===== config.mk =====
export PLATFORM = ihp-sg13g2
export DESIGN_NAME = fir_avg_sched_flat
export DESIGN_NICKNAME = d
export VERILOG_FILES = /design/src/rtl/fir_avg_sched_if.sv /design/src/rtl/fir_avg_sched.sv /design/src/flat_wrapper.sv
export SDC_FILE = /design/constraint.sdc
export NUM_CORES = 1
export LEC_CHECK = 0
export BUFFER_PORTS_ARGS = -buffer_cell sg13g2_buf_2
export CAP_MARGIN = 20
export CORE_MARGIN = 22
export CORE_UTILIZATION = 55
export CTS_BUF_LIST = sg13g2_buf_2 sg13g2_buf_4 sg13g2_buf_8
export CTS_CLUSTER_SIZE = 4
export DETAILED_ROUTE_END_ITERATION = 10
export PLACE_DENSITY = 0.75
export SYNTH_ARGS = -nofsm -noshare
export SYNTH_HDL_FRONTEND = slang
export SYNTH_SLANG_ARGS = --single-unit

===== constraint.sdc =====
create_clock -name clk -period 4.6 [get_ports clk]
set_input_delay 0.23 -clock clk [delete_from_list [all_inputs] [get_ports clk]]
set_output_delay 0.23 -clock clk [all_outputs]
set_load 0.01 [all_outputs]

===== src/rtl/fir_avg_sched_if.sv =====
// rtl/fir_avg_sched_if.sv - channel-input and result-output bundle for fir_avg_sched
interface fir_avg_sched_if #(
    parameter int W   = 16,
    parameter int NCH = 4
);
    localparam int CW = (NCH > 1) ? $clog2(NCH) : 1;

    logic [NCH*W-1:0] in_data;
    logic [NCH-1:0]   in_valid;
    logic [NCH-1:0]   in_ready;
    logic [NCH-1:0]   hist_clr;
    logic [W+1:0]     out_data;
    logic [CW-1:0]    out_ch;
    logic             out_valid;
    logic             out_ready;

    modport master (
        output in_data, in_valid, hist_clr, out_ready,
        input  in_ready, out_data, out_ch, out_valid
    );

    modport slave (
        input  in_data, in_valid, hist_clr, out_ready,
        output in_ready, out_data, out_ch, out_valid
    );
endinterface


===== src/rtl/fir_avg_sched.sv =====
// rtl/fir_avg_sched.sv - round-robin scheduler sharing one 4-tap sum datapath among NCH channels
// Define FIR_SCHED_AVG_EN to emit the truncating 4-tap average instead of the full sum.
module fir_avg_sched #(
    parameter int W   = 16,
    parameter int NCH = 4
) (
    input logic            clk,
    input logic            rst,
    fir_avg_sched_if.slave bus
);
    localparam int CW = (NCH > 1) ? $clog2(NCH) : 1;
    localparam int SW = W + 2;

    logic [W-1:0]  h_q [NCH][3];
    logic [W-1:0]  h_d [NCH][3];
    logic [CW-1:0] p_q, p_d;
    logic          out_valid_q, out_valid_d;
    logic [SW-1:0] out_data_q, out_data_d;
    logic [CW-1:0] out_ch_q, out_ch_d;

    logic [W-1:0]  in_word [NCH];
    logic          hi_found, lo_found, gnt_found;
    logic [CW-1:0] hi_idx, lo_idx, gnt_idx;
    logic          stall, accept, clr_g;
    logic [W-1:0]  x;
    logic [SW-1:0] sum, out_word;

    always_comb begin
        for (int i = 0; i < NCH; i++) begin
            in_word[i] = bus.in_data[i*W +: W];
        end
    end

    // Two priority searches: channels at/after the pointer win over the wrapped-around ones.
    always_comb begin
        hi_found = 1'b0;
        lo_found = 1'b0;
        hi_idx   = '0;
        lo_idx   = '0;
        for (int i = NCH - 1; i >= 0; i--) begin
            if (bus.in_valid[i]) begin
                lo_found = 1'b1;
                lo_idx   = CW'(i);
                if (CW'(i) >= p_q) begin
                    hi_found = 1'b1;
                    hi_idx   = CW'(i);
                end
            end
        end
        gnt_found = hi_found | lo_found;
        gnt_idx   = hi_found ? hi_idx : lo_idx;
    end

    assign stall  = out_valid_q & ~bus.out_ready;
    assign accept = gnt_found & ~stall & ~rst;
    assign x      = in_word[gnt_idx];
    assign clr_g  = bus.hist_clr[gnt_idx];
    assign sum    = SW'(x) + (clr_g ? SW'(0)
                    : (SW'(h_q[gnt_idx][0]) + SW'(h_q[gnt_idx][1]) + SW'(h_q[gnt_idx][2])));

`ifdef FIR_SCHED_AVG_EN
    assign out_word = {2'b00, sum[SW-1:2]};
`else
    assign out_word = sum;
`endif

    always_comb begin
        bus.in_ready = '0;
        if (accept) begin
            bus.in_ready[gnt_idx] = 1'b1;
        end
    end

    always_comb begin
        for (int i = 0; i < NCH; i++) begin
            for (int t = 0; t < 3; t++) begin
                h_d[i][t] = bus.hist_clr[i] ? '0 : h_q[i][t];
            end
            if (accept && (gnt_idx == CW'(i))) begin
                h_d[i][0] = x;
                h_d[i][1] = bus.hist_clr[i] ? '0 : h_q[i][0];
                h_d[i][2] = bus.hist_clr[i] ? '0 : h_q[i][1];
            end
        end
    end

    always_comb begin
        p_d         = p_q;
        out_valid_d = out_valid_q;
        out_data_d  = out_data_q;
        out_ch_d    = out_ch_q;
        if (accept) begin
            p_d         = (gnt_idx == CW'(NCH - 1)) ? '0 : gnt_idx + CW'(1);
            out_valid_d = 1'b1;
            out_data_d  = out_word;
            out_ch_d    = gnt_idx;
        end else if (bus.out_ready) begin
            out_valid_d = 1'b0;
        end
    end

    always_ff @(posedge clk) begin
        if (rst) begin
            for (int i = 0; i < NCH; i++) begin
                for (int t = 0; t < 3; t++) begin
                    h_q[i][t] <= '0;
                end
            end
            p_q         <= '0;
            out_valid_q <= 1'b0;
            out_data_q  <= '0;
            out_ch_q    <= '0;
        end else begin
            for (int i = 0; i < NCH; i++) begin
                for (int t = 0; t < 3; t++) begin
                    h_q[i][t] <= h_d[i][t];
                end
            end
            p_q         <= p_d;
            out_valid_q <= out_valid_d;
            out_data_q  <= out_data_d;
            out_ch_q    <= out_ch_d;
        end
    end

    assign bus.out_valid = out_valid_q;
    assign bus.out_data  = out_data_q;
    assign bus.out_ch    = out_ch_q;
endmodule


===== src/flat_wrapper.sv =====
// flat-port wrapper written by rule: the top's interface ports become plain ports
module fir_avg_sched_flat 
#(
    parameter int W   = 16,
    parameter int NCH = 4
)
  (clk, rst, bus_in_data, bus_in_valid, bus_hist_clr, bus_out_ready, bus_in_ready, bus_out_data, bus_out_ch, bus_out_valid);
  fir_avg_sched_if #(.W(W), .NCH(NCH)) bus_i ();
  input logic clk;
  input logic rst;
  input wire logic [$bits(bus_i.in_data)-1:0] bus_in_data;
  input wire logic [$bits(bus_i.in_valid)-1:0] bus_in_valid;
  input wire logic [$bits(bus_i.hist_clr)-1:0] bus_hist_clr;
  input wire logic [$bits(bus_i.out_ready)-1:0] bus_out_ready;
  output wire logic [$bits(bus_i.in_ready)-1:0] bus_in_ready;
  output wire logic [$bits(bus_i.out_data)-1:0] bus_out_data;
  output wire logic [$bits(bus_i.out_ch)-1:0] bus_out_ch;
  output wire logic [$bits(bus_i.out_valid)-1:0] bus_out_valid;
  assign bus_i.in_data = bus_in_data;
  assign bus_i.in_valid = bus_in_valid;
  assign bus_i.hist_clr = bus_hist_clr;
  assign bus_i.out_ready = bus_out_ready;
  assign bus_in_ready = bus_i.in_ready;
  assign bus_out_data = bus_i.out_data;
  assign bus_out_ch = bus_i.out_ch;
  assign bus_out_valid = bus_i.out_valid;
  fir_avg_sched #(.W(W), .NCH(NCH)) u_core (.clk(clk), .rst(rst), .bus(bus_i));
endmodule

===== ihp-sg13g2_excerpts/config.mk =====
# Some lines of ihp-sg13g2/config.mk
# The design's config.mk overrides what is set with ?=.
export DONT_USE_CELLS += \
sg13g2_lgcp_1 \
sg13g2_sighold \
sg13g2_slgcp_1 \
sg13g2_dfrbp_2
export IO_PLACER_V ?= Metal2
export IO_PLACER_H ?= Metal3
export MIN_ROUTING_LAYER    ?= Metal2
export MAX_ROUTING_LAYER    ?= Metal5

===== ihp-sg13g2_excerpts/tech.lef =====
# Some lines of ihp-sg13g2/lef/sg13g2_tech.lef
LAYER Metal2
  TYPE ROUTING ;
  DIRECTION VERTICAL ;
  PITCH 0.48 ;
  WIDTH 0.20 ;
END Metal2
LAYER Metal3
  TYPE ROUTING ;
  DIRECTION HORIZONTAL ;
  PITCH 0.42 ;
  WIDTH 0.20 ;
END Metal3
LAYER Metal4
  TYPE ROUTING ;
  DIRECTION VERTICAL ;
  PITCH 0.48 ;
  WIDTH 0.20 ;
END Metal4
LAYER Metal5
  TYPE ROUTING ;
  DIRECTION HORIZONTAL ;
  PITCH 0.42 ;
  WIDTH 0.20 ;
END Metal5
# Some lines of ihp-sg13g2/lef/sg13g2_stdcell.lef
SITE CoreSite
  CLASS CORE ;
  SIZE 0.48 BY 3.78 ;
END CoreSite

===== ihp-sg13g2_excerpts/setRC.tcl =====
# Some lines of ihp-sg13g2/setRC.tcl
# Resistance in kohm and capacitance in pF, per um of wire. Final timing uses extracted values instead.
set_layer_rc -layer Metal2 -resistance 2.53519E-03 -capacitance 1.69121E-04
set_layer_rc -layer Metal3 -resistance 1.54329E-03 -capacitance 1.82832E-04
set_layer_rc -layer Metal4 -resistance 6.31424E-04 -capacitance 1.66454E-04
set_layer_rc -layer Metal5 -resistance 6.84051E-04 -capacitance 8.57431E-05
set_wire_rc -signal -resistance 2.07259E-03 -capacitance 1.73072E-04
set_wire_rc -clock -resistance 2.48603E-03 -capacitance 1.44812E-04

===== ihp-sg13g2_excerpts/cells.lib =====
/* An excerpt, not the whole library; the values are those that the flow read. Cells: for some kinds
   of gate, the type with the most instances after synthesis (run 1). It also covers part of the
   worst setup path after synthesis (run 1). Delay tables are given for some arcs of that path, cut
   to the rows and columns near its slews and loads. The other tables are samples, cut to their
   first index points. Everything else is left out. */
/* ihp-sg13g2/lib/sg13g2_stdcell_typ_1p20V_25C.lib */
library (sg13g2_stdcell_typ_1p20V_25C) {
  delay_model : table_lookup;
  capacitive_load_unit (1,pf);
  leakage_power_unit : "1pW";
  time_unit : "1ns";
  voltage_unit : "1V";
  nom_temperature : 25;
  nom_voltage : 1.2;
  operating_conditions (sg13g2_stdcell_typ_1p20V_25C) {
    process : 1;
    temperature : 25;
    voltage : 1.2;
  }
  power_lut_template (POWER_7x7ds1) {
    variable_1 : input_transition_time;
    variable_2 : total_output_net_capacitance;
  }
  lu_table_template (TIMING_DELAY_7x7ds1) {
    variable_1 : input_net_transition;
    variable_2 : total_output_net_capacitance;
  }
  power_lut_template (passive_POWER_7x1ds1) {
    variable_1 : input_transition_time;
  }
  cell (sg13g2_a21oi_1) {
    area : 9.072;
    cell_leakage_power : 114.477;
    pin (Y) {
      direction : "output";
      function : "!((A1*A2)+B1)";
      timing () {
        related_pin : "A1";
        timing_sense : negative_unate;
        timing_type : combinational;
        cell_rise (TIMING_DELAY_7x7ds1) {
          index_1 ("0.0186, 0.0966");
          index_2 ("0.001, 0.0234");
          values ( \
            "0.0469102, 0.178703", \
            "0.0726478, 0.211162" \
          );
        }
      }
    }
    pin (A1) {
      direction : "input";
      capacitance : 0.00301392;
      rise_capacitance : 0.00298592;
      fall_capacitance : 0.00304192;
    }
    pin (A2) {
      direction : "input";
      capacitance : 0.00304949;
      rise_capacitance : 0.00309582;
      fall_capacitance : 0.00300316;
    }
    pin (B1) {
      direction : "input";
      capacitance : 0.00287829;
      rise_capacitance : 0.0029488;
      fall_capacitance : 0.00280779;
    }
  }
  cell (sg13g2_buf_1) {
    area : 7.2576;
    cell_leakage_power : 110.317;
    pin (X) {
      direction : "output";
      function : "A";
      timing () {
        related_pin : "A";
        timing_sense : positive_unate;
        timing_type : combinational;
        cell_rise (TIMING_DELAY_7x7ds1) {
          index_1 ("0.0186, 0.0966, 0.174");
          index_2 ("0.001, 0.0234");
          values ( \
            "0.0497009, 0.115315", \
            "0.0829743, 0.149228", \
            "0.103788, 0.170779" \
          );
        }
      }
    }
    pin (A) {
      direction : "input";
      capacitance : 0.00226339;
      rise_capacitance : 0.00229273;
      fall_capacitance : 0.00223405;
    }
  }
  cell (sg13g2_dfrbpq_1) {
    area : 48.9888;
    cell_leakage_power : 510.516;
    pin (Q) {
      direction : "output";
      function : "IQ";
    }
    pin (CLK) {
      direction : "input";
      capacitance : 0.00276968;
      rise_capacitance : 0.00296935;
      fall_capacitance : 0.00253673;
      internal_power () {
        rise_power (passive_POWER_7x1ds1) {
          index_1 ("0.0186, 0.0966, 0.174");
          values ( \
            "0.0110468, 0.0106605, 0.0106869" \
          );
        }
      }
    }
    pin (D) {
      direction : "input";
      capacitance : 0.00141962;
      rise_capacitance : 0.00140953;
      fall_capacitance : 0.00142972;
    }
    pin (RESET_B) {
      direction : "input";
      capacitance : 0.00508666;
      rise_capacitance : 0.00509659;
      fall_capacitance : 0.00507838;
    }
    ff (IQ,IQN) {
      clear : "RESET_B'";
      clocked_on : "CLK";
      next_state : "D";
    }
  }
  cell (sg13g2_mux4_1) {
    area : 38.1024;
    cell_leakage_power : 464.975;
    pin (X) {
      direction : "output";
      function : "(A0*(!S0*!S1))+(A1*(S0*!S1))+(A2*(!S0*S1))+(A3*(S0*S1))";
    }
    pin (A0) {
      direction : "input";
      capacitance : 0.0027824;
      rise_capacitance : 0.00282588;
      fall_capacitance : 0.00273892;
    }
    pin (A1) {
      direction : "input";
      capacitance : 0.00275974;
      rise_capacitance : 0.00280055;
      fall_capacitance : 0.00271894;
    }
    pin (A2) {
      direction : "input";
      capacitance : 0.00278105;
      rise_capacitance : 0.0028228;
      fall_capacitance : 0.0027393;
    }
    pin (A3) {
      direction : "input";
      capacitance : 0.00284281;
      rise_capacitance : 0.00288339;
      fall_capacitance : 0.00280222;
    }
    pin (S0) {
      direction : "input";
      capacitance : 0.00824878;
      rise_capacitance : 0.00983066;
      fall_capacitance : 0.0066669;
    }
    pin (S1) {
      direction : "input";
      capacitance : 0.00501805;
      rise_capacitance : 0.0050733;
      fall_capacitance : 0.0049628;
    }
  }
  cell (sg13g2_nand2_1) {
    area : 7.2576;
    cell_leakage_power : 81.2456;
    pin (Y) {
      direction : "output";
      function : "!(A*B)";
      internal_power () {
        related_pin : "B";
        rise_power (POWER_7x7ds1) {
          index_1 ("0.0186, 0.0966, 0.174");
          index_2 ("0.001, 0.0234");
          values ( \
            "0.00191815, 0.00206323", \
            "0.00176814, 0.00192937", \
            "0.00188254, 0.00186873" \
          );
        }
      }
    }
    pin (A) {
      direction : "input";
      capacitance : 0.00288593;
      rise_capacitance : 0.00292764;
      fall_capacitance : 0.00284422;
    }
    pin (B) {
      direction : "input";
      capacitance : 0.00297812;
      rise_capacitance : 0.00309603;
      fall_capacitance : 0.0028602;
    }
  }
  cell (sg13g2_nand2b_1) {
    area : 9.072;
    pin (Y) {
      direction : "output";
      function : "!(!A_N*B)";
      timing () {
        related_pin : "A_N";
        timing_sense : positive_unate;
        timing_type : combinational;
        cell_rise (TIMING_DELAY_7x7ds1) {
          index_1 ("0.0966, 0.174, 0.3294");
          index_2 ("0.001, 0.0234, 0.039");
          values ( \
            "0.0854411, 0.151485, 0.195193", \
            "0.106475, 0.173123, 0.216762", \
            "0.136113, 0.205001, 0.248552" \
          );
        }
      }
    }
    pin (A_N) {
      direction : "input";
      capacitance : 0.00224218;
      rise_capacitance : 0.0022721;
      fall_capacitance : 0.00221226;
    }
    pin (B) {
      direction : "input";
      capacitance : 0.00302537;
      rise_capacitance : 0.00314371;
      fall_capacitance : 0.00290704;
    }
  }
  cell (sg13g2_nor4_1) {
    area : 10.8864;
    pin (Y) {
      direction : "output";
      function : "!(A+B+C+D)";
      timing () {
        related_pin : "C";
        timing_sense : negative_unate;
        timing_type : combinational;
        cell_fall (TIMING_DELAY_7x7ds1) {
          index_1 ("0.0186, 0.0966");
          index_2 ("0.001, 0.0234");
          values ( \
            "0.0292068, 0.0805655", \
            "0.0591846, 0.127837" \
          );
        }
      }
    }
    pin (A) {
      direction : "input";
      capacitance : 0.00298675;
      rise_capacitance : 0.0029524;
      fall_capacitance : 0.00302109;
    }
    pin (B) {
      direction : "input";
      capacitance : 0.003003;
      rise_capacitance : 0.00299387;
      fall_capacitance : 0.00301212;
    }
    pin (C) {
      direction : "input";
      capacitance : 0.00297233;
      rise_capacitance : 0.00298617;
      fall_capacitance : 0.00295848;
    }
    pin (D) {
      direction : "input";
      capacitance : 0.00283259;
      rise_capacitance : 0.00292446;
      fall_capacitance : 0.00274073;
    }
  }
  cell (sg13g2_o21ai_1) {
    area : 9.072;
    pin (Y) {
      direction : "output";
      function : "!((A1+A2)*B1)";
      timing () {
        related_pin : "A1";
        timing_sense : negative_unate;
        timing_type : combinational;
        cell_rise (TIMING_DELAY_7x7ds1) {
          index_1 ("0.0186, 0.0966");
          index_2 ("0.001, 0.0234, 0.039");
          values ( \
            "0.0668415, 0.223627, 0.330984", \
            "0.0953483, 0.256032, 0.363672" \
          );
        }
      }
    }
    pin (A1) {
      direction : "input";
      capacitance : 0.00337155;
      rise_capacitance : 0.00346418;
      fall_capacitance : 0.00327892;
    }
    pin (A2) {
      direction : "input";
      capacitance : 0.0033406;
      rise_capacitance : 0.00352754;
      fall_capacitance : 0.00315366;
    }
    pin (B1) {
      direction : "input";
      capacitance : 0.00320963;
      rise_capacitance : 0.00329962;
      fall_capacitance : 0.00311964;
    }
  }
}

# ---- After elaboration in Yosys (flattened, before gate mapping)
# Memories as Yosys holds them, arrays and structs flattened.
# Cells that the tools add are included.
dict set report totals {
  regBits 23
  memories 1
  mem_bits_rw 192
  out_inout_bits 25
  input_bits 75
}
# name words width rd rd_ports_with_merged_regs wr line
set mem_list {}
lappend mem_list {u_core.h_q 4 48 5 0 4 fir_avg_sched.sv:14} ;# logic [W-1:0] h_q [NCH][3];
dict set report classes {
  n_addsub 4
  reduce_logical 7
  n_bitwise 20
  eq_ne 3
  muxes 64
  order_cmp 6
}
# cell count
set op_table {}
lappend op_table {{two-way mux 16 bit} 26}
lappend op_table {{two-way mux 48 bit} 4}
lappend op_table {{binary-select mux 16 bit (select 2 bit)} 1}
lappend op_table {{two-way mux 2 bit} 12}
lappend op_table {{adder 16 x 18 -> 18 bit} 1}
lappend op_table {{adder 18 x 16 -> 18 bit} 1}
lappend op_table {{two-way mux 18 bit} 1}
lappend op_table {{adder 16 x 16 -> 17 bit} 1}
lappend op_table {{two-way mux 1 bit} 17}
lappend op_table {{bitwise OR 1 bit} 13}
lappend op_table {{logical AND 1 bit} 5}
lappend op_table {{== test 2 bit (second input constant)} 2}
lappend op_table {{greater-or-equal comparator 1 x 2 -> 1 bit (first input constant)} 2}
lappend op_table {{two-way mux 4 bit} 1}
lappend op_table {{bitwise AND 1 bit} 3}
lappend op_table {{greater-or-equal comparator 3 bit (second input constant)} 1}
lappend op_table {{less-than comparator 2 x 3 -> 1 bit (second input constant)} 1}
lappend op_table {{inverter 1 bit} 3}
lappend op_table {{inverter 2 -> 3 bit} 1}
lappend op_table {{adder 2 x 1 -> 2 bit (second input constant)} 1}
lappend op_table {{binary-select mux 1 bit (select 2 bit)} 1}
lappend op_table {{demux 1 bit (select 2 bit)} 1}
lappend op_table {{== test 2 x 1 -> 1 bit (second input constant)} 1}
lappend op_table {{greater-or-equal comparator 2 x 1 -> 1 bit (second input constant)} 1}
lappend op_table {{3 further kinds} 3}

# ---- Longest topological paths before layout
# Gate-level depths: netlist (run 1).
dict set report logic_depth {
  ltp_word 14
  mapped_depth 31
  mapped_depth_nobuf 22
}

# ---- Worst setup path before layout (run 1)
# Ideal clock, no wire load.
dict set report synth_path {
  kind {input to register}
  startpoint {input bus_in_valid[2]}
  endpoint {register u_core.out_data_q[16] (netlist: u_core.bus.out_data[16])}
  slack_ns 0.896
  arrival_ns 3.572
  stages 29
  cell_sequence {nor2b_2 -> a221oi_1 -> nand2b_1 -> buf_8 -> mux4_1 -> buf_8 -> a22oi_1 -> buf_2 -> and4_1 -> a221oi_1 -> buf_8 -> nor2_1 -> mux2_1 -> or4_1 -> or3_1 -> buf_4 -> a21o_1 -> and3_2 -> buf_4 -> o21ai_1 -> nand3_1 -> a21o_1 -> a21oi_1 -> mux2_1 -> nand2_1 -> buf_1 -> nor4_1 -> a221oi_1 -> nand4_1}
}
dict set report synth_between {
  elab_chain_cells 11
  word_cells_on_any_way 31
  cone_classes {add/sub: 3; mux: 23; bitwise: 4; memory: 1}
}
# item line
set synth_rtl {}
lappend synth_rtl {{start, declared} flat_wrapper.sv:12} ;# input wire logic [$bits(bus_i.in_valid)-1:0] bus_in_valid;
lappend synth_rtl {{two-way mux 2 bit / two-way mux 1 bit (equally long branches)} fir_avg_sched.sv:41} ;# if (bus.in_valid[i]) begin
lappend synth_rtl {{two-way mux 2 bit / two-way mux 1 bit (equally long branches)} fir_avg_sched.sv:44} ;# if (CW'(i) >= p_q) begin
lappend synth_rtl {{two-way mux 2 bit / two-way mux 1 bit (equally long branches)} fir_avg_sched.sv:41}
lappend synth_rtl {{two-way mux 2 bit / two-way mux 1 bit (equally long branches)} fir_avg_sched.sv:44}
lappend synth_rtl {{two-way mux 2 bit / two-way mux 1 bit (equally long branches)} fir_avg_sched.sv:41}
lappend synth_rtl {{two-way mux 2 bit} fir_avg_sched.sv:51} ;# gnt_idx = hi_found ? hi_idx : lo_idx;
lappend synth_rtl {{memory (4 x 48 bit) / inverter 2 -> 3 bit (equally long branches)} -}
lappend synth_rtl {{adder 16 x 16 -> 17 bit / binary-select mux 16 bit (select 2 bit) (equally long branches)} {fir_avg_sched.sv:59, fir_avg_sched.sv:56}}
lappend synth_rtl {{adder 18 x 16 -> 18 bit / two-way mux 16 bit (equally long branches)} {fir_avg_sched.sv:59, fir_avg_sched.sv:56}}
lappend synth_rtl {{two-way mux 18 bit / two-way mux 16 bit (equally long branches)} {fir_avg_sched.sv:58, fir_avg_sched.sv:56}}
lappend synth_rtl {{adder 16 x 18 -> 18 bit} fir_avg_sched.sv:58} ;# assign sum = SW'(x) + (clr_g ? SW'(0)
lappend synth_rtl {{end signal, assigned} fir_avg_sched.sv:121} ;# out_data_q <= out_data_d;
lappend synth_rtl {{end, declared} fir_avg_sched.sv:18} ;# logic [SW-1:0] out_data_q, out_data_d;
# Parallel ways exist; a longest one is shown, timed or not. The select of a mux whose other input is x is not followed.
# A chain may end at the register's enable or synchronous reset.

# ---- Final worst setup path (run 1)
dict set report layout_path {
  startpoint {register u_core.p_q[1]}
  endpoint {register u_core.out_data_q[17] (netlist: u_core.bus.out_data[17])}
}
dict set report layout_between {
  elab_chain_cells 13
  word_cells_on_any_way 30
  cone_classes {add/sub: 3; order compare: 3; mux: 19; bitwise: 4; memory: 1}
}
# item line
set layout_rtl {}
lappend layout_rtl {{start, declared} fir_avg_sched.sv:16} ;# logic [CW-1:0] p_q, p_d;
lappend layout_rtl {{start signal, assigned} fir_avg_sched.sv:119} ;# p_q <= p_d;
lappend layout_rtl {{greater-or-equal comparator 2 bit} fir_avg_sched.sv:44}
lappend layout_rtl {{two-way mux 2 bit / two-way mux 1 bit (equally long branches)} fir_avg_sched.sv:44}
lappend layout_rtl {{two-way mux 2 bit / two-way mux 1 bit (equally long branches)} fir_avg_sched.sv:41}
lappend layout_rtl {{two-way mux 2 bit / two-way mux 1 bit (equally long branches)} fir_avg_sched.sv:44}
lappend layout_rtl {{two-way mux 2 bit / two-way mux 1 bit (equally long branches)} fir_avg_sched.sv:41}
lappend layout_rtl {{two-way mux 2 bit / two-way mux 1 bit (equally long branches)} fir_avg_sched.sv:44}
lappend layout_rtl {{two-way mux 2 bit / two-way mux 1 bit (equally long branches)} fir_avg_sched.sv:41}
lappend layout_rtl {{two-way mux 2 bit} fir_avg_sched.sv:51}
lappend layout_rtl {{memory (4 x 48 bit) / inverter 2 -> 3 bit (equally long branches)} -}
lappend layout_rtl {{adder 16 x 16 -> 17 bit / binary-select mux 16 bit (select 2 bit) (equally long branches)} {fir_avg_sched.sv:59, fir_avg_sched.sv:56}}
lappend layout_rtl {{adder 18 x 16 -> 18 bit / two-way mux 16 bit (equally long branches)} {fir_avg_sched.sv:59, fir_avg_sched.sv:56}}
lappend layout_rtl {{two-way mux 18 bit / two-way mux 16 bit (equally long branches)} {fir_avg_sched.sv:58, fir_avg_sched.sv:56}}
lappend layout_rtl {{adder 16 x 18 -> 18 bit} fir_avg_sched.sv:58}
# Parallel ways exist; a longest one is shown, timed or not. The select of a mux whose other input is x is not followed.

# ---- Use of the excerpt's cells after synthesis (run 1)
# cell_type count total_area_um2
set synth_cell_usage {}
lappend synth_cell_usage {nand2_1 343 2489.4}
lappend synth_cell_usage {a21oi_1 228 2068.4}
lappend synth_cell_usage {dfrbpq_1 215 10532.6}
lappend synth_cell_usage {buf_1 138 1001.5}
lappend synth_cell_usage {mux4_1 65 2476.7}
lappend synth_cell_usage {o21ai_1 55 499.0}
lappend synth_cell_usage {nand2b_1 10 90.7}
lappend synth_cell_usage {nor4_1 6 65.3}
lappend synth_cell_usage {{types not in the excerpt (32)} 544 6097.9}
lappend synth_cell_usage {{all cells} 1604 25321.5}

# ---- Slew, load and delay along the worst setup path after synthesis (run 1)
# Ideal clock, no wire load.
dict set report synth_launch {
  kind {input to register}
  port_arrival_ns 0.2300
}
# cell_type pins edge_in_out input_slew_ns load_cap_pF cell_delay_ns t_out_ns
set synth_path_arcs {}
lappend synth_path_arcs {nor2b_2 {B_N -> Y} {fall -> fall} 0.0000 0.0087 0.0713 0.3013}
lappend synth_path_arcs {a221oi_1 {B2 -> Y} {fall -> rise} 0.0309 0.0081 0.1752 0.4765}
lappend synth_path_arcs {nand2b_1 {A_N -> Y} {rise -> rise} 0.1698 0.0087 0.1282 0.6047}
lappend synth_path_arcs {buf_8 {A -> X} {rise -> rise} 0.0550 0.0528 0.0939 0.6987}
lappend synth_path_arcs {mux4_1 {S0 -> X} {rise -> fall} 0.0408 0.0084 0.2329 0.9316}
lappend synth_path_arcs {buf_8 {A -> X} {fall -> fall} 0.0551 0.0171 0.0861 1.0177}
lappend synth_path_arcs {a22oi_1 {A1 -> Y} {fall -> rise} 0.0233 0.0027 0.0655 1.0833}
lappend synth_path_arcs {buf_2 {A -> X} {rise -> rise} 0.0645 0.0141 0.0983 1.1815}
lappend synth_path_arcs {and4_1 {C -> X} {rise -> rise} 0.0420 0.0029 0.1513 1.3329}
lappend synth_path_arcs {a221oi_1 {C1 -> Y} {rise -> fall} 0.0388 0.0084 0.0506 1.3834}
lappend synth_path_arcs {buf_8 {A -> X} {fall -> fall} 0.0984 0.0334 0.1124 1.4958}
lappend synth_path_arcs {nor2_1 {B -> Y} {fall -> rise} 0.0305 0.0078 0.0797 1.5755}
lappend synth_path_arcs {{(+5 left out)} - - - - - -}
lappend synth_path_arcs {and3_2 {A -> X} {fall -> fall} 0.0428 0.0036 0.0889 2.3813}
lappend synth_path_arcs {buf_4 {A -> X} {fall -> fall} 0.0236 0.0129 0.0731 2.4544}
lappend synth_path_arcs {o21ai_1 {A1 -> Y} {fall -> rise} 0.0252 0.0031 0.0840 2.5384}
lappend synth_path_arcs {nand3_1 {C -> Y} {rise -> fall} 0.0698 0.0114 0.1383 2.6767}
lappend synth_path_arcs {a21o_1 {A1 -> X} {fall -> fall} 0.1214 0.0030 0.1343 2.8109}
lappend synth_path_arcs {a21oi_1 {A1 -> Y} {fall -> rise} 0.0282 0.0163 0.1405 2.9515}
lappend synth_path_arcs {mux2_1 {S -> X} {rise -> fall} 0.1606 0.0058 0.2036 3.1551}
lappend synth_path_arcs {nand2_1 {B -> Y} {fall -> rise} 0.0436 0.0023 0.0387 3.1938}
lappend synth_path_arcs {buf_1 {A -> X} {rise -> rise} 0.0293 0.0206 0.1119 3.3057}
lappend synth_path_arcs {nor4_1 {C -> Y} {rise -> fall} 0.0928 0.0028 0.0631 3.3688}
lappend synth_path_arcs {a221oi_1 {C1 -> Y} {fall -> rise} 0.0488 0.0031 0.0878 3.4566}
lappend synth_path_arcs {nand4_1 {D -> Y} {rise -> fall} 0.1092 0.0014 0.1152 3.5718}
dict set report synth_capture {
  arrival_ns 3.5718
  required_ns 4.4679
  slack_ns 0.8962
}

==> results.toml, run 1 <==
[layout]
drive_gt1_share_pct = 9.88
fin_nets = 2027
diodes = 0
syn2layout_area_growth_pct = 13.8
final_cell_count_no_fill = 1953
nFillCells = 2356
post-route-util_pct = 63.6

[clock_network]
cts_hold_buf = 0
cts_tree = "done"
clockRootBuffer = "buf_8"
clock-sinks = 215
clk_latency_ns = 0.30
clockBufferDepth = 3
clk_pin_slew_ns = 0.03
cts_buffers = 63
htree_levels = 3

[global_routing]
grt_max_degree = 9
grt_overflow_total = 0
grt_pass1_wl_um = 86500
track_usage_pct = 11.2
grt_pass1_vias = 12200
grt_antenna_before_repair = 0

[routing]
vias_per_cell = 6.26
drcViolationCount = 0
num_vias = 12200
drtAntennaViolNets = 0
routed_wl_um = 57000
first_pass_iters = 5
drt_iter0_markers = 790
wl_per_cell_um = 29.2

[floorplan]
start_util_pct = 55.9
rows = 56
die_x_um = 259
die_h_um = 259
tapCellCount = 0
core_mm2 = 0.0453
io_pins = 100
dieArea_mm2 = 0.0669

[timing]
skew_ns = 0.0163
drv_fanout = 0
rsz0062_at_grt = "no"
whs_ns = 0.115
max_freq_ghz = 0.237
worst_slew_margin_rel_pct = 79.7
finalCritPeriodShare_pct = 91.7
hold_violations = 0
tightestPinTransition_ns = 0.510
setup-violations-final = 0
tns_ns = 0
period_needed_ns = 4.22
slew_viol_final = 0

[synthesis]
synth.top_cell.area_share_pct = 41.6
synth_warnings = 1
synth_cell_type_count = 40
ys_seq_elements = 215
synth_sequential_area_ratio_pct = 41.6
synth_top_area_cell = "dfrbpq_1"
netlist_top_cells_area = "dfrbpq_1 42%, nand2_1 9.8%, mux4_1 9.8%"
synth_area_mm2 = 0.0253
synthCells = 1604
avgSynthCellArea_um2 = 15.8

[pwr]
p_seq_share_pct = 52.2
combPwrFrac_pct = 15.4
power_frac_clock_pct = 32.4
switchingPower_mw = 1.05
ir_worst_vdd_mv = 12.2
switching_share_pct = 20.8
p_int_mw = 3.99
power.density_mw_per_mm2 = 175
power_leakage_nw = 1160
total_power_mw = 5.04

[place]
hpwl_um = 44400
port_buffers = 99
placed_cells = 1885
gp_congestion = 0.553

[worst_hold_path]
hold_path_depth = 2
min_path_type = "in -> reg"

[critical_path]
crit_fanout = 8
arrival_ns = 4.40
cp.required_ns = 4.78
worstSetupPathType = "reg -> reg"
crit_path_end_kind = "flip-flop"
reg2reg_depth = 23
setup.worst_path.start_class = "flip-flop"

[run]
max_cap_violations = 0

[outcome]
status = "finished, final reports clean"
layer usage:
| metal | wire length (µm) | vias to the layer above | track usage [%] |
|---|---|---|---|
| Metal3 | 26100 | 383 | 18.4 |
| Metal1 | - | 6232 | - |
| Metal4 | 2570 | 4 | 0.534 |
| Metal2 | 28300 | 5612 | 26.9 |
| Metal5 | 27 | - | 0 |
Yosys cell counts, drive strengths merged:
| cell | instances |
|---|---|
| and2 | 23 |
| xor2 | 12 |
| o21ai | 55 |
| or2 | 25 |
| nand4 | 6 |
| and3 | 15 |
| a22oi | 8 |
| nor2 | 55 |
| or4 | 4 |
| nand2b | 10 |
| buf | 182 |
| and4 | 5 |
| xnor2 | 64 |
| mux2 | 11 |
| a221oi | 20 |
| mux4 | 65 |
| nand3 | 70 |
| nand3b | 64 |
| nor3 | 22 |
| or3 | 11 |
| a21o | 23 |
| tiehi | 1 |
| dfrbpq | 215 |
| nor2b | 12 |
| nor4 | 9 |
| inv | 43 |
| a21oi | 230 |
| nand2 | 344 |
metrics by stage:
stage | area (µm²) | worst slack [ns]
finish | 28800 | 0.381
global route | 28800 | 0.0563
CTS | 28800 | 0.252
detailed placement | 27300 | 0.130
global placement | 27300 | 0.260
floorplan | 26900 | 0.896
worst paths after layout:
| path | startpoint | end | slack [ns] |
|---|---|---|---|
| setup reg to reg | u_core.p_q[1]$_SDFFE_PP0P_ | u_core.bus.out_data[17]$_SDFFE_PP0P_ | 0.38 |
| hold / removal | rst | u_core.bus.out_ch[1]$_SDFFE_PP0P_ | 0.12 |
| hold reg to reg | u_core.bus.out_data[5]$_SDFFE_PP0P_ | u_core.bus.out_data[5]$_SDFFE_PP0P_ | 0.28 |
| setup / recovery | u_core.p_q[1]$_SDFFE_PP0P_ | u_core.bus.out_data[17]$_SDFFE_PP0P_ | 0.38 |
placed cells by master, fill, tap and decap left out, types with 20 or more instances in the layout:
cell,Yosys,layout
a21o_1,22,22
a21oi_1,228,228
a221oi_1,20,20
and2_1,23,23
buf_1,138,139
buf_2,22,110
buf_8,9,66
dfrbpq_1,215,215
inv_1,43,44
mux4_1,65,65
nand2_1,343,343
nand3_1,70,70
nand3b_1,64,64
nor2_1,52,52
nor3_1,21,21
o21ai_1,55,55
or2_1,25,25
tiehi,1,215
xnor2_1,64,64
cells by family (layout without fill, tap and decap cells):
kind of cell    after synthesis  after routing  share of synthesized area [%]
compound gates              336            336                           12.9
xor+xnor                     76             76                           4.36
buf+inv                     225            360                           7.37
flops                       215            215                           41.6
mux                          76             76                           10.6
other cells                   1            215                         0.0287
simple gates                675            675                           23.2
registers in the layout, summed over array words and instances, names as in the netlist:
name,count
u_core.bus.out_ch,2
u_core.p_q,2
u_core.bus.out_valid,1
u_core.bus.out_data,18
u_core.h_q,192
layout make-up:
| class | count | area [µm²] | area share (%) |
|---|---|---|---|
| sequential | 215 | 10500 | 36.5 |
| inverter | 43 | 234 | 0.812 |
| tie | 215 | 1560 | 5.41 |
| timing repair buffer | 251 | 2040 | 7.09 |
| clock buffer | 65 | 1530 | 5.32 |
| multi-input combinational | 1163 | 12900 | 44.8 |
| clock inverter | 1 | 5.44 | 0.0189 |
what timing repair did:
| item | 4_1_cts | 5_1_grt |
|---|---|---|
| resized for setup | 0 | 1 |
| hold endpoints to repair | 0 | 0 |
| endpoints found under the setup margin | 0 | 5 |
| setup buffers | 0 | 2 |
worst max-delay path, cell delays in order, from the launching register on:
cell	delay (ns)
dfrbpq_1	0.22
nand2_1	0.07
a221oi_1	0.21
nor2b_2	0.11
buf_2	0.17
mux4_1	0.38
a22oi_1	0.17
o21ai_1	0.23
nand2_1	0.16
mux2_1	0.15
a221oi_1	0.30
nor2_2	0.10
or3_1	0.22
a21o_1	0.16
and3_2	0.12
o21ai_1	0.11
nand3_1	0.21
xnor2_1	0.19
o21ai_1	0.17
nand2_1	0.09
a221oi_1	0.24
nor2_2	0.12
or4_1	0.20
nand4_1	0.05
power by group through the flow:
stage | clock network [mW] | registers [mW] | logic (mW)
floorplan | 0 | 2.65 | 0.567
global placement | 0 | 2.65 | 0.762
detailed placement | 0 | 2.65 | 0.772
CTS | 1.62 | 2.63 | 0.774
global route | 1.70 | 2.63 | 0.836
finish | 1.63 | 2.63 | 0.777
Power figures use the tool's default switching activity.
==> run 2: changes to the inputs <==
--- a/config.mk
+++ b/config.mk
@@ -7,9 +7,9 @@
 export LEC_CHECK = 0
 export BUFFER_PORTS_ARGS = -buffer_cell sg13g2_buf_2
 export CAP_MARGIN = 20
+export CORE_ASPECT_RATIO = 0.75
 export CORE_MARGIN = 22
 export CORE_UTILIZATION = 55
-export CTS_BUF_LIST = sg13g2_buf_2 sg13g2_buf_4 sg13g2_buf_8
 export CTS_CLUSTER_SIZE = 4
 export DETAILED_ROUTE_END_ITERATION = 10
 export PLACE_DENSITY = 0.75
==> run 2 against run 1 <==
Net effect:
- global-route usage up 0.20 points
- via count up 0.72%
- worst setup slack worse by 0.080 ns
- final cell count up 0.36%
- fmax down 1.9%
- die area up 0.29%
- total power up 20%
- sequential power about the same
- critical path type unchanged
- hold slack worse by 0.018 ns
==> results.toml, run 2 (synthesized netlist as in run 1, its figures left out) <==
[timing]
tightestPinTransition_ns = 0.535
finalCritPeriodShare_pct = 93.5
drv_fanout = 0
max_freq_ghz = 0.233
hold_violations = 0
setup-violations-final = 0
period_needed_ns = 4.30
skew_ns = 0.00885
worst_slew_margin_rel_pct = 78.7
rsz0062_at_grt = "no"
slew_viol_final = 0

[pwr]
p_seq_share_pct = 43.5
switchingPower_mw = 1.20
power_leakage_nw = 1110
combPwrFrac_pct = 12.9
power_frac_clock_pct = 43.6
p_int_mw = 4.85
power.density_mw_per_mm2 = 201
switching_share_pct = 19.8
total_power_mw = 6.05
ir_worst_vdd_mv = 5.59

[critical_path]
crit_buf_inv = 5
arrival_ns = 4.51
critPathMaxStageDelay_ns = 0.38
setup.worst_path.start_class = "flip-flop"
timing.critical_path.from = "u_core.p_q[0]$_SDFFE_PP0P_"
path_delay_family = "simple AND/OR/NAND/NOR gates"
slowest_stage = "mux4_1"
r2r-start = "u_core.p_q[0]$_SDFFE_PP0P_"
worstSetupPathType = "reg -> reg"
crit_fanout = 8
cp.required_ns = 4.81
cp_common_cell = "a221oi_1"
crit_path_end_kind = "flip-flop"

[place]
port_buffers = 99
gp_congestion = 0.519
hpwl_um = 45800

[floorplan]
core_mm2 = 0.0449
die_h_um = 230
io_pins = 100
rows = 48
die_x_um = 292
dieArea_mm2 = 0.0671
start_util_pct = 56.3
tapCellCount = 0

[clock_network]
clockRootBuffer = "buf_8"
clk_latency_ns = 0.33
clock-sinks = 215
clockBufferDepth = 3
cts_tree = "done"
clk_pin_slew_ns = 0.02
htree_levels = 3
cts_buffers = 63

[layout]
syn2layout_area_growth_pct = 18.9
largest-register = "u_core.h_q"
post-route-util_pct = 67.0
layout_common_cells = "343 x nand2_1, 227 x a21oi_1, 215 x dfrbpq_1, 215 x tiehi, 147 x buf_1"
final_common_cell = "nand2_1"
fin_nets = 2034
drive_gt1_share_pct = 9.90
diodes = 0
largest_register_ffs = 192

[worst_hold_path]
min_path_type = "in -> reg"
holdCritStartpoint = "bus_hist_clr[0]"

[routing]
vias_per_cell = 6.29
wl_per_cell_um = 29.8
drtAntennaViolNets = 0
drt_iter0_markers = 586
num_vias = 12300
routed_wl_um = 58500
drcViolationCount = 0
first_pass_iters = 5

[global_routing]
grt_max_degree = 9
track_usage_pct = 11.4
grt_antenna_before_repair = 0
grt_pass1_vias = 12400
grt_pass1_wl_um = 89000
grt_overflow_total = 0

[run]
max_cap_violations = 0

[outcome]
status = "finished, final reports clean"
-- run 2: path summary, 6_finish.rpt --
| kind | to | slack [ns] | depth (start not counted) |
|---|---|---|---|
| min | u_core.h_q[0][1]$_SDFFCE_PP0P_ | 0.1 | 2 |
| max reg2reg | u_core.bus.out_data[17]$_SDFFE_PP0P_ | 0.30 | 27 |
| min reg2reg | u_core.bus.out_data[12]$_SDFFE_PP0P_ | 0.28 | 2 |
| max | u_core.bus.out_data[17]$_SDFFE_PP0P_ | 0.30 | 27 |
-- run 2: repair_timing --
item                                   4_1_cts  5_1_grt
setup buffers                                0       10
hold buffers                                 0        0
resized for setup                            0        4
endpoints found under the hold margin        0        0
setup endpoints to repair                    0        5
-- run 2: per-stage QoR --
stage / setup TNS (ns) / hold slack (ns) / std cells / cell area [µm²] / setup WS, ns
global route: 0 / 0.0686 / 1960 / 30100 / 0.0363
finish: 0 / 0.0975 / 1960 / 30100 / 0.301
floorplan: 0 / 0.275 / 1818 / 26900 / 0.896
detailed placement: -0.0335 / 0.282 / 1884 / 27200 / -0.0285
CTS: 0 / 0.0717 / 1950 / 30000 / 0.0893
global placement: 0 / 0.278 / 1884 / 27200 / 0.184
-- run 2: per-layer routing --
| layer | global-route usage, % | routed length, µm |
|---|---|---|
| Metal2 | 26.5 | 28600 |
| Metal3 | 19.8 | 28200 |
| Metal4 | 0.0525 | 1710 |
| Metal5 | 0 | 0 |
-- run 2: layout make-up --
cell class	count	area (µm²)
fillers	2118	14800
multi-input cells	1163	12900
flip-flops and latches	215	10500
clock buffers	65	2750
repair buffers	258	2100
tie cells	215	1560
inverters	43	234
clock inverters	1	5.44
-- run 2: worst register-to-register path, stage delays in order (launching register included) --
cell and delay [ns]:
dfrbpq_1 0.21, nor2b_2 0.06, o21ai_1 0.12, nor2b_2 0.15
buf_8 0.10, buf_1 0.12, mux4_1 0.38, a22oi_1 0.25
and4_1 0.21, a221oi_1 0.04, buf_2 0.12, buf_8 0.08
nor2_1 0.10, mux2_1 0.19, or4_1 0.22, or3_1 0.19
a21o_1 0.15, and3_2 0.13, o21ai_1 0.11, nand2b_1 0.09
xor2_1 0.23, and2_1 0.17, a221oi_1 0.09, buf_2 0.13
a221oi_1 0.17, nor2_2 0.12, or4_1 0.21, nand4_1 0.05
-- run 2: power groups by stage --
| stage | clock (mW) | combinational, mW | sequential, mW |
|---|---|---|---|
| 2_1_floorplan | 0 | 0.567 | 2.65 |
| 4_1_cts | 2.63 | 0.768 | 2.63 |
| 6_report | 2.64 | 0.782 | 2.63 |
| 3_5_place_dp | 0 | 0.764 | 2.65 |
| 3_3_place_gp | 0 | 0.750 | 2.65 |
| 5_1_grt | 2.72 | 0.839 | 2.64 |
==> run 3: changes to the inputs <==
--- a/config.mk
+++ b/config.mk
@@ -12,7 +12,7 @@
 export CORE_UTILIZATION = 55
 export CTS_CLUSTER_SIZE = 4
 export DETAILED_ROUTE_END_ITERATION = 10
-export PLACE_DENSITY = 0.75
+export PLACE_DENSITY = 0.78
 export SYNTH_ARGS = -nofsm -noshare
 export SYNTH_HDL_FRONTEND = slang
 export SYNTH_SLANG_ARGS = --single-unit
==> constraint.sdc (replaced) <==
create_clock -name clk -period 3.65 [get_ports clk]
set_input_delay 0.1825 -clock clk [delete_from_list [all_inputs] [get_ports clk]]
set_output_delay 0.1825 -clock clk [all_outputs]
set_load 0.01 [all_outputs]
==> run 3 against run 2 <==
Net effect:
- the flow now finishes with violations (negative setup slack)
- die area unchanged
- clock skew up 0.0022 ns
- final cell count up 13%
- via count up 10%
- critical endpoint is now u_core.bus.out_data[15]$_SDFFE_PP0P_
- highest routed layer is now Metal5
==> results.toml, run 3 (synthesized netlist as in run 1, its figures left out) <==
[floorplan]
dieArea_mm2 = 0.0671
die_h_um = 230
rows = 48
tapCellCount = 0
start_util_pct = 56.3
core_mm2 = 0.0449
die_x_um = 292
io_pins = 100

[clock_network]
cts_buffers = 63
clockBufferDepth = 3
htree_levels = 3
clk_pin_slew_ns = 0.02
clock-sinks = 215
clk_latency_ns = 0.33
cts_tree = "done"
clockRootBuffer = "buf_8"

[layout]
layout_common_cells = "353 x buf_1, 338 x nand2_1, 218 x a21oi_1, 215 x tiehi, 213 x dfrbpq_1"
nFillCells = 2018
drive_gt1_share_pct = 11.4
post-route-util_pct = 71.7
diodes = 0
syn2layout_area_growth_pct = 27.2
largest_register_ffs = 192
fin_nets = 2279
final_common_cell = "buf_1"
largest-register = "u_core.h_q"

[routing]
num_vias = 13600
first_pass_iters = 4
routed_wl_um = 64000
vias_per_cell = 6.17
wl_per_cell_um = 29.0
drcViolationCount = 0
drtAntennaViolNets = 0
drt_iter0_markers = 915

[pwr]
ir_worst_vdd_mv = 7.54
power.density_mw_per_mm2 = 240
power_leakage_nw = 1010

[critical_path]
setup.worst_path.start_class = "flip-flop"
cp.required_ns = 3.84
crit_buf_inv = 6
crit_fanout = 7
crit_path_end_kind = "flip-flop"
critPathMaxStageDelay_ns = 0.28
slowest_stage = "mux4_1"
worstSetupPathType = "reg -> reg"
cp_common_cell = "a221oi_1"
path_delay_family = "compound AO/OA/AOI/OAI gates"
arrival_ns = 4.11

[place]
dpl_worst_slack_ns = -0.318
port_buffers = 99
gp_congestion = 0.518
hpwl_um = 47800

[run]
max_cap_violations = 0

[global_routing]
track_usage_pct = 12.4
grt_max_degree = 9
grt_pass1_wl_um = 96500
grt_overflow_total = 0
grt_pass1_vias = 13500
grt_antenna_before_repair = 0

[timing]
period_needed_ns = 3.92
setup_ws_ns = -0.270
finalCritPeriodShare_pct = 107
worst_slew_margin_rel_pct = 83.7
slew_viol_final = 0
hold_violations = 0
tightestPinTransition_ns = 0.409
drv_fanout = 0
max_freq_ghz = 0.255
skew_ns = 0.0111
setup-violations-final = 6
rsz0062_at_grt = "yes"

[worst_hold_path]
min_path_type = "in -> reg"

[outcome]
status = "finished, violations left"
violations = "negative setup slack"
[run 3: cell count changes in the layout (fill, tap and decap cells not counted), sizes merged]
cell	before	now
buf	323	568
[run 3: worst paths after layout]
check / start / endpoint / slack (ns) / depth (start not counted)
worst min-delay path: bus_out_ready / u_core.bus.out_valid$_SDFFE_PP0P_ / 0.08 / 4
worst max register to register: u_core.p_q[1]$_SDFFE_PP0P_ / u_core.bus.out_data[15]$_SDFFE_PP0P_ / -0.27 / 28
worst max-delay path: u_core.p_q[1]$_SDFFE_PP0P_ / u_core.bus.out_data[15]$_SDFFE_PP0P_ / -0.27 / 28
worst min register to register: u_core.bus.out_data[1]$_SDFFE_PP0P_ / u_core.bus.out_data[1]$_SDFFE_PP0P_ / 0.29 / 2
[run 3: per-layer routing]
layer,routed length [µm],track usage (%),up-vias
Metal5,289,0.143,-
Metal3,29800,20.8,508
Metal4,2950,0.203,15
Metal2,30900,29.2,6354
Metal1,-,-,6730
[run 3: worst reg2reg max path, delay by kind of cell, from the launching register on]
| family | cells | stage delay (ns) |
|---|---|---|
| flip-flops | 1 | 0.20 |
| XOR/XNOR | 2 | 0.17 |
| multiplexers | 2 | 0.46 |
| buffers and inverters | 6 | 0.61 |
| AO/OA/AOI/OAI | 9 | 1.31 |
| AND/OR/NAND/NOR | 9 | 1.04 |
[run 3: cell type report]
cell class	count	area [µm²]	area share (%)
clock buffers	65	2750	8.55
clock inverters	1	5.44	0.0169
flip-flops and latches	215	10500	32.7
multi-input cells	1163	13000	40.4
repair buffers	503	4110	12.8
tie cells	215	1560	4.85
inverters	43	234	0.727
[run 3: timing repair]
| action | in CTS | in global routing |
|---|---|---|
| endpoints found under the setup margin | 5 | 9 |
| setup buffers | 60 | 23 |
| gates resized for setup | 28 | 20 |
| hold buffers | 0 | 0 |
| pin swaps | 51 | 39 |
[run 3: report_power, final]
group	internal, mW	switching, mW
Sequential	3.29	0.0316
Clock	2.39	0.936
Combinational	0.508	0.584
Total	6.18	1.55
[run 3: per-stage QoR]
step	TNS [ns]	std cells	power [mW]	hold WS [ns]	cell area, µm²
final	-1.40	2205	7.74	0.0762	32200
after global routing	-3.42	2205	7.90	0.0666	32200
after CTS	-0.563	2198	7.68	0.0625	32100
after detailed placement	-1.36	2074	4.37	0.280	28800
after global placement	-0.723	2074	4.34	0.277	28800
after floorplan	0	1818	4.05	0.275	26900
